### src/rtl/panda_pkg.sv
// Shared types and constants for the Panda core front end.
package panda_pkg;

    typedef enum logic [1:0] {
        FETCH_IDLE        = 2'd0,
        FETCH_WAIT_GNT    = 2'd1,
        FETCH_WAIT_RVALID = 2'd2
    } fetch_state_e;

    localparam logic [31:0] INSTR_NOP = 32'h0000_0013;
    localparam logic [31:0] WORD_MASK = 32'hFFFF_FFFC;

endpackage

### src/rtl/panda_if_stage.sv
// Panda instruction fetch stage: PC, single-outstanding fetch FSM and a
// one-entry output register towards decode, with redirect flush.
module panda_if_stage
    import panda_pkg::*;
#(
    parameter logic [31:0] BOOT_ADDR = 32'h0000_0000
) (
    input  logic        clk_i,
    input  logic        rst_ni,
    output logic        instr_req_o,
    output logic [31:0] instr_addr_o,
    input  logic        instr_gnt_i,
    input  logic        instr_rvalid_i,
    input  logic [31:0] instr_rdata_i,
    input  logic        pc_set_i,
    input  logic [31:0] pc_target_i,
    output logic        instr_valid_o,
    input  logic        id_ready_i,
    output logic [31:0] instr_o,
    output logic [31:0] pc_o,
    output logic [31:0] pc_inc_o
);

    fetch_state_e state_q;
    fetch_state_e state_d;
    logic [31:0]  pc_q;
    logic [31:0]  addr_q;
    logic         kill_q;

    logic slot_free;
    logic req;
    logic accept;
    logic resp;
    logic fill;

    always_comb begin
        slot_free = !instr_valid_o || id_ready_i;
        state_d   = state_q;
        req       = 1'b0;
        unique case (state_q)
            FETCH_IDLE: begin
                req = slot_free && !pc_set_i;
                if (req) begin
                    state_d = instr_gnt_i ? FETCH_WAIT_RVALID : FETCH_WAIT_GNT;
                end
            end
            FETCH_WAIT_GNT: begin
                req = 1'b1;
                if (instr_gnt_i) begin
                    state_d = FETCH_WAIT_RVALID;
                end
            end
            FETCH_WAIT_RVALID: begin
                if (instr_rvalid_i) begin
                    state_d = FETCH_IDLE;
                end
            end
            default: state_d = FETCH_IDLE;
        endcase

        accept = req && instr_gnt_i;
        resp   = (state_q == FETCH_WAIT_RVALID) && instr_rvalid_i;
        fill   = resp && !kill_q && !pc_set_i;
    end

    assign instr_req_o = req && rst_ni;
    // A held request keeps its captured address even after pc_q takes a redirect target.
    assign instr_addr_o = (state_q == FETCH_WAIT_GNT) ? addr_q : pc_q;
    assign pc_inc_o     = pc_o + 32'd4;

    always_ff @(posedge clk_i) begin
        if (!rst_ni) begin
            state_q       <= FETCH_IDLE;
            pc_q          <= BOOT_ADDR;
            addr_q        <= BOOT_ADDR;
            kill_q        <= 1'b0;
            instr_valid_o <= 1'b0;
            instr_o       <= INSTR_NOP;
            pc_o          <= BOOT_ADDR;
        end else begin
            state_q <= state_d;

            if (state_q == FETCH_IDLE && req) begin
                addr_q <= pc_q;
            end

            if (pc_set_i) begin
                pc_q <= pc_target_i & WORD_MASK;
            end else if (accept && !kill_q) begin
                pc_q <= pc_q + 32'd4;
            end

            if (resp) begin
                kill_q <= 1'b0;
            end else if (pc_set_i && state_q != FETCH_IDLE) begin
                kill_q <= 1'b1;
            end

            if (pc_set_i) begin
                instr_valid_o <= 1'b0;
            end else if (fill) begin
                instr_valid_o <= 1'b1;
                instr_o       <= instr_rdata_i;
                pc_o          <= addr_q;
            end else if (instr_valid_o && id_ready_i) begin
                instr_valid_o <= 1'b0;
            end
        end
    end

endmodule

### config.mk
export PLATFORM = ihp-sg13g2
export DESIGN_NAME = panda_if_stage
export DESIGN_NICKNAME = d
export VERILOG_FILES = /design/src/rtl/panda_pkg.sv /design/src/rtl/panda_if_stage.sv
export SDC_FILE = /design/constraint.sdc
export NUM_CORES = 1
export LEC_CHECK = 0
export BUFFER_PORTS_ARGS = -buffer_cell sg13g2_buf_1
export CAP_MARGIN = 20
export CORE_ASPECT_RATIO = 1.75
export CORE_MARGIN = 22
export CORE_UTILIZATION = 45
export CTS_CLUSTER_DIAMETER = 120
export DETAILED_ROUTE_END_ITERATION = 7
export GPL_ROUTABILITY_DRIVEN = 0
export MAX_ROUTING_LAYER = Metal4
export PLACE_DENSITY = 0.73
export SLEW_MARGIN = 40
export SYNTH_ARGS = -nofsm -noshare
export SYNTH_HDL_FRONTEND = slang
export SYNTH_SLANG_ARGS = --single-unit
export TNS_END_PERCENT = 1
### constraint.sdc
create_clock -name clk_i -period 1.75 [get_ports clk_i]
set_input_delay 0.35 -clock clk_i [delete_from_list [all_inputs] [get_ports clk_i]]
set_output_delay 0.35 -clock clk_i [all_outputs]
set_load 0.05 [all_outputs]
==> summary.txt, run 1 <==
Outcome
  • Status: complete, but fails checks
  • Failing checks: fanout limit, setup timing

Global routing
  • First-pass GRT wire length: between 40 and 50 mm
  • Initial antenna violation count: 0
  • Vias in the first global route: between 6000 and 7000
  • Remaining global-route overflow: 0
  • Gr usage total: 0.118
  • Largest net degree at the start of global routing: 17

Worst setup path
  • Arrival time of the worst setup path: around 1600 ps
  • Startpoint Class: flop
  • Crit-path max FO: 6
  • Critical path's top delay family: simple AND/OR/NAND/NOR gates
  • Reg2reg setup slack: approximately 190 ps
  • CP max stage delay: 280 ps
  • CP cell instances: nand4_1 > or3_2 > nor2_2 > buf_2 > nand3_1 > xnor2_1 > buf_8
  • Instance count on the critical path: 7
  • Worst Setup Path Type: reg2out
  • Slowest cell on the critical path: or3_2
  • Worst-case reg-to-reg path depth: 6
  • CP Buf/Inv Count: 2
  • Setup crit end kind: primary output
  • Data required, critical path: about 1400 ps

Place
  • DP Area: around 15000 um^2
  • Port-buffer cells: between 150 and 200
  • Detailed placer's ending HPWL: 22.6 mm
  • Post-Place Worst Slack: -1.89 ps

Pwr
  • Worst vdd ir: between 10000 and 15000 uV
  • Lkg Pwr: between 700 and 800 nW
  • Pwr per Cell Area: slightly below 500 nW/um^2

Timing
  • Fin crit share: 1.11
  • Fin. max-slew vios: 0
  • Pin slew with the least headroom to its limit: 300 ps
  • Final worst slack: -197 ps
  • Setup total negative slack: -2490 ps
  • Max_slew headroom: 0.880
  • Max-fanout violation count: 1
  • Setup violations, final: 19
  • Setup Skew: around 9.5 ps
  • RSZ-0062 raised after global routing: yes
  • Crit path time final: between 1500 and 2000 ps
  • Final Hold Vio Count: 0
  • Max Clk Rate: between 0.5 and 0.6 GHz

Die
  • Die footprint: between 40000 and 50000 um^2
  • Height of the die: between 200 and 300 um
  • Initial core utilization: 0.455
  • Top-Level Pins: 200
  • Core area: around 28000 um^2
  • Row count: 58
  • Chip width: 170 um
  • Tap cells: 0

Synth
  • Leading area contributor after synthesis: dfrbpq_1
  • Synth Warn #: 1
  • Area contributors post-synth: dfrbpq_1 49%, nand2_1 9.9%, a21oi_1 8.5%
  • Seq cells post-synth: 126
  • Synth Area per Inst: around 16 um^2
  • Post-Synthesis Cells: 790
  • Mapped Area: between 10000 and 15000 um^2
  • Sequential area share after synthesis: 0.492
  • Top cells by count, synth: 171 x nand2_1, 126 x dfrbpq_1, 117 x a21oi_1
  • Synth cell types: 34
  • Dominant synthesized flop cell: dfrbpq_1
  • Share of the synthesized area in the top cell type: 0.492
  • Most frequent cell after synthesis: nand2_1

Layout
  • ANT cells: 0
  • Fill cells: 1450
  • Final Instance Area: around 17000 um^2
  • Area delta synth->final: 36.6%
  • Layout Nets: approximately 1300
  • Layout cell share with drive strength beyond 1: 0.121
  • Final Core Density: 0.621

CTS
  • Root buf cell: buf_8
  • Reg clk slew, reported paths: 30 ps
  • CTS buffer count: slightly below 50
  • Longest Clk Path Bufs: 3
  • Cts hold-fix bufs: 0
  • H-tree depth: 5
  • Clock Latency Late Sink: ~370 ps
  • CTS tree: done
  • Clk sink count: between 100 and 150

Flow run
  • Max cap viols: 0

Route
  • DR DRC count: 0
  • Wirelength per Cell: around 24 um
  • DR iter-0 viols: just over 300
  • Final wirelength: 28.6 mm
  • TritonRoute pass-1 iters: 6
  • Post-DRT Antenna Nets: 0
  • Vias: 6268
  • Vias per cell: roughly 5.3

Min path
  • Hold depth: 3
  • Worst Hold Class: in2reg
-- cell usage in the layout, fill, tap and decap left out, drive strengths merged, types with 7 or more instances in the layout --
master / instances
buf: 351
tiehi: 126
a21oi: 117
nand3: 38
dfrbpq: 126
inv: 16
nand2: 171
nor2b: 7
nor4: 19
xnor2: 40
nor2: 15
nand4: 12
mux2: 29
xor2: 8
and4: 8
o21ai: 30
nor3: 14
nand2b: 31
-- metrics by stage --
step / std cells / hold WS (ps) / total power [mW]
floorplan: 920 / 283 / 4.48
global placement: 1132 / 284 / 4.65
detailed placement: 1132 / 289 / 4.66
CTS: 1191 / 132 / 8.51
global route: 1192 / 98.1 / 8.74
finish: 1192 / 153 / 8.49
-- cells by family after synthesis --
logic type | share of synthesized area
buf+inv | 0.0642
xor+xnor | 0.0556
flops | 0.492
mux | 0.0420
simple gates | 0.235
compound gates | 0.110
other cells | 0.00116
-- worst paths after layout --
check,start,endpoint
max,pc_o[6]$_SDFFE_PN0P_,pc_inc_o[23]
min,instr_rdata_i[11],instr_o[11]$_SDFFE_PN0P_
max reg2reg,pc_q[10]$_SDFFE_PN0P_,pc_q[27]$_SDFFE_PN0P_
min reg2reg,instr_o[16]$_SDFFE_PN0P_,instr_o[16]$_SDFFE_PN0P_
-- sequential cells by signal, indices dropped and copies added, names as in the netlist --
name,cells
state_q,2
instr_o,32
kill_q,1
instr_valid_o,1
pc_o,30
pc_q,30
addr_q,30
-- cell type report --
type / count / area (um^2) / share of cell area
flip-flops and latches: 126 / 6200 / 0.362
multi-input cells: 567 / 5570 / 0.325
repair buffers: 298 / 2780 / 0.162
clock buffers: 53 / 1530 / 0.0895
tie cells: 132 / 958 / 0.0559
inverters: 14 / 76.2 / 0.00445
clock inverters: 2 / 10.9 / 0.000636
-- where the power goes --
group	switching, mW	internal (mW)	total (mW)
Combinational	0.365	0.220	0.586
Clock	1.10	2.73	3.84
Sequential	0.0590	4.01	4.06
-- routing by layer --
metal / wire length, um / vias up / GRT usage / share of wire
Metal5: 0 / - / - / 0
Metal4: 767 / 0 / 0.000201 / 0.027
Metal3: 12700 / 110 / 0.131 / 0.44
Metal1: - / 3438 / - / -
Metal2: 15100 / 2720 / 0.220 / 0.53
-- worst min-delay path: stages --
cell and delay, ps:
buf_1 60, nand2_1 30, a21oi_1 50
-- what timing repair did --
action	4_1_cts	5_1_grt
setup endpoints to repair	44	47
setup buffers	4	1
pin swaps	9	8
resized for setup	50	22
Power figures use the tool's default switching activity.
==> run 2, diff against run 1 <==
--- a/config.mk
+++ b/config.mk
@@ -14,7 +14,7 @@
 export DETAILED_ROUTE_END_ITERATION = 7
 export GPL_ROUTABILITY_DRIVEN = 0
 export MAX_ROUTING_LAYER = Metal4
-export PLACE_DENSITY = 0.73
+export PLACE_DENSITY = 0.7
 export SLEW_MARGIN = 40
 export SYNTH_ARGS = -nofsm -noshare
 export SYNTH_HDL_FRONTEND = slang
==> summary.txt, run 2 (synthesis results as in run 1) <==
Timing
  • Crit path time final: 1940 ps (-5.44 ps)
  • Fin. max-slew vios: 0 (unchanged)
  • Max-fanout violation count: 1 (unchanged)
  • WHS: 156 ps (+3.08 ps)
  • Max_slew headroom: 0.838 (-0.0423)
  • Fin crit share: 1.11 (-0.00311)
  • Final Hold Vio Count: 0 (unchanged)
  • Setup violations, final: 16 (-3)
  • Setup Skew: 5.26 ps (-4.28 ps)
  • RSZ-0062 raised after global routing: yes
  • Max Clk Rate: 0.515 GHz (+0.28%)
  • Pin slew with the least headroom to its limit: 406 ps (+106 ps)
  • Final worst slack: -192 ps (+5.45 ps)

Global routing
  • Gr usage total: 0.120 (+0.00165)
  • First-pass GRT wire length: 44.3 mm (+1.4%)
  • Remaining global-route overflow: 0 (unchanged)
  • Vias in the first global route: 6543 (+1.6%)
  • Initial antenna violation count: 0 (unchanged)
  • Largest net degree at the start of global routing: 17 (unchanged)

Layout
  • Layout Nets: 1270 (+0.95%)
  • Largest Register: instr_o
  • Fill cells: 1474 (+1.7%)
  • Layout cell share with drive strength beyond 1: 0.116 (-0.00462)
  • Commonest non-fill, non-tap cell in the layout: buf_1
  • Area delta synth->final: 37.0%
  • Most frequent cells in the layout: 247 x buf_1, 171 x nand2_1, 126 x tiehi, 117 x a21oi_1, 114 x dfrbpq_1
  • ANT cells: 0 (unchanged)
  • Largest register FFs: 32 (unchanged)

Pwr
  • Sw Pwr: 1.52 mW (-0.30%)
  • Clk pwr share: 0.452 (about the same)
  • Sequential power share: 0.479 (about the same)
  • Pwr per Cell Area: 494 nW/um^2 (-0.34%)
  • Internal power: 6.96 mW (about the same)
  • Net Sw Frac: 0.179 (-0.000482)
  • Worst vdd ir: 12700 uV (-6.0%)
  • Lkg Pwr: 751 nW (-1.4%)
  • Logic gate share of total power: 0.069 (about the same)
  • Tot Pwr: 8.48 mW (about the same)

Die
  • Core area: 27600 um^2 (unchanged)
  • Die footprint: 45100 um^2 (unchanged)
  • Chip width: 170 um (unchanged)
  • Top-Level Pins: 200 (unchanged)
  • Height of the die: 265 um (unchanged)
  • Row count: 58 (unchanged)
  • Tap cells: 0 (unchanged)
  • Initial core utilization: 0.455 (unchanged)

Route
  • DR DRC count: 0 (unchanged)
  • Final wirelength: 28.9 mm (+1.2%)
  • TritonRoute pass-1 iters: 4 (-2)
  • Vias per cell: 5.25 (-0.18%)
  • Post-DRT Antenna Nets: 0 (unchanged)
  • Vias: 6325 (+0.91%)
  • DR iter-0 viols: 251 (-18%)
  • Wirelength per Cell: 24.0 um (+0.12%)

Worst setup path
  • Setup crit end kind: primary output
  • Startpoint Class: flop
  • Crit-path max FO: 5 (-1)
  • Data required, critical path: 1400 ps (about the same)
  • Worst Setup Path Type: reg2out
  • Arrival time of the worst setup path: 1590 ps (about the same)

CTS
  • Clock Latency Late Sink: 360 ps (about the same)
  • CTS tree: done
  • CTS buffer count: 49 (unchanged)
  • Reg clk slew, reported paths: 20 ps (about the same)
  • Cts hold-fix bufs: 0 (unchanged)
  • Root buf cell: buf_8
  • Clk sink count: 126 (unchanged)
  • Longest Clk Path Bufs: 3 (unchanged)
  • H-tree depth: 5 (unchanged)

Place
  • Port-buffer cells: 191 (unchanged)
  • Detailed placer's ending HPWL: 22.9 mm (+1.4%)
  • Post-Place Worst Slack: 25.5 ps (+27.4 ps)

Flow run
  • Max cap viols: 0 (unchanged)

Min path
  • Worst Hold Class: in2reg

Outcome
  • Status: complete, but fails checks
  • Failing checks: fanout limit, setup timing
[run 2: routing by layer]
layer	vias to the layer above	wire length [um]	GRT usage
Metal1	3456	-	-
Metal2	2766	15500	0.223
Metal3	103	12800	0.133
Metal4	0	548	0
Metal5	-	0	-
[run 2: final timing paths]
path	startpoint	endpoint	slack (ps)	depth (start not counted)
worst max-delay path	pc_o[15]$_SDFFE_PN0P_	pc_inc_o[30]	-190	7
worst min-delay path	instr_rdata_i[18]	instr_o[18]$_SDFFE_PN0P_	160	3
worst max register to register	pc_q[11]$_SDFFE_PN0P_	pc_q[24]$_SDFFE_PN0P_	220	7
worst min register to register	instr_o[12]$_SDFFE_PN0P_	instr_o[12]$_SDFFE_PN0P_	290	2
[run 2: power groups by stage]
stage / clock [mW] / combinational, mW / sequential, mW
floorplan: 0 / 0.392 / 4.09
global placement: 0 / 0.564 / 4.09
detailed placement: 0 / 0.571 / 4.09
CTS: 3.88 / 0.578 / 4.06
global route: 4.04 / 0.640 / 4.07
finish: 3.83 / 0.585 / 4.06
[run 2: stage by stage]
step	TNS (ps)	utilization	std cells	area [um^2]
final	-2220	0.623	1205	17200
after global routing	-4520	0.623	1205	17200
after CTS	-3050	0.620	1204	17100
after detailed placement	0	0.557	1145	15300
after global placement	0	0.557	1145	15300
after floorplan	-86.8	-	920	13500
[run 2: layout make-up]
| type | instances | area (um^2) | share of cell area |
|---|---|---|---|
| inverters | 14 | 76.2 | 0.00444 |
| multi-input cells | 567 | 5570 | 0.324 |
| flip-flops and latches | 126 | 6190 | 0.361 |
| tie cells | 132 | 958 | 0.0558 |
| clock buffers | 54 | 1540 | 0.0897 |
| repair buffers | 310 | 2840 | 0.165 |
| clock inverters | 2 | 10.9 | 0.000634 |
[run 2: critical path, cell delays in order (launching register included)]
cell	delay, ps
dfrbpq_1	230
nand3_1	130
or3_2	250
nor4_2	150
buf_2	120
nand3_1	90
xnor2_1	130
buf_8	120
[run 2: repair_timing]
item,in CTS,in global routing
gates resized for setup,41,21
pin swaps,6,7
setup buffers,3,1
endpoints found under the setup margin,43,42
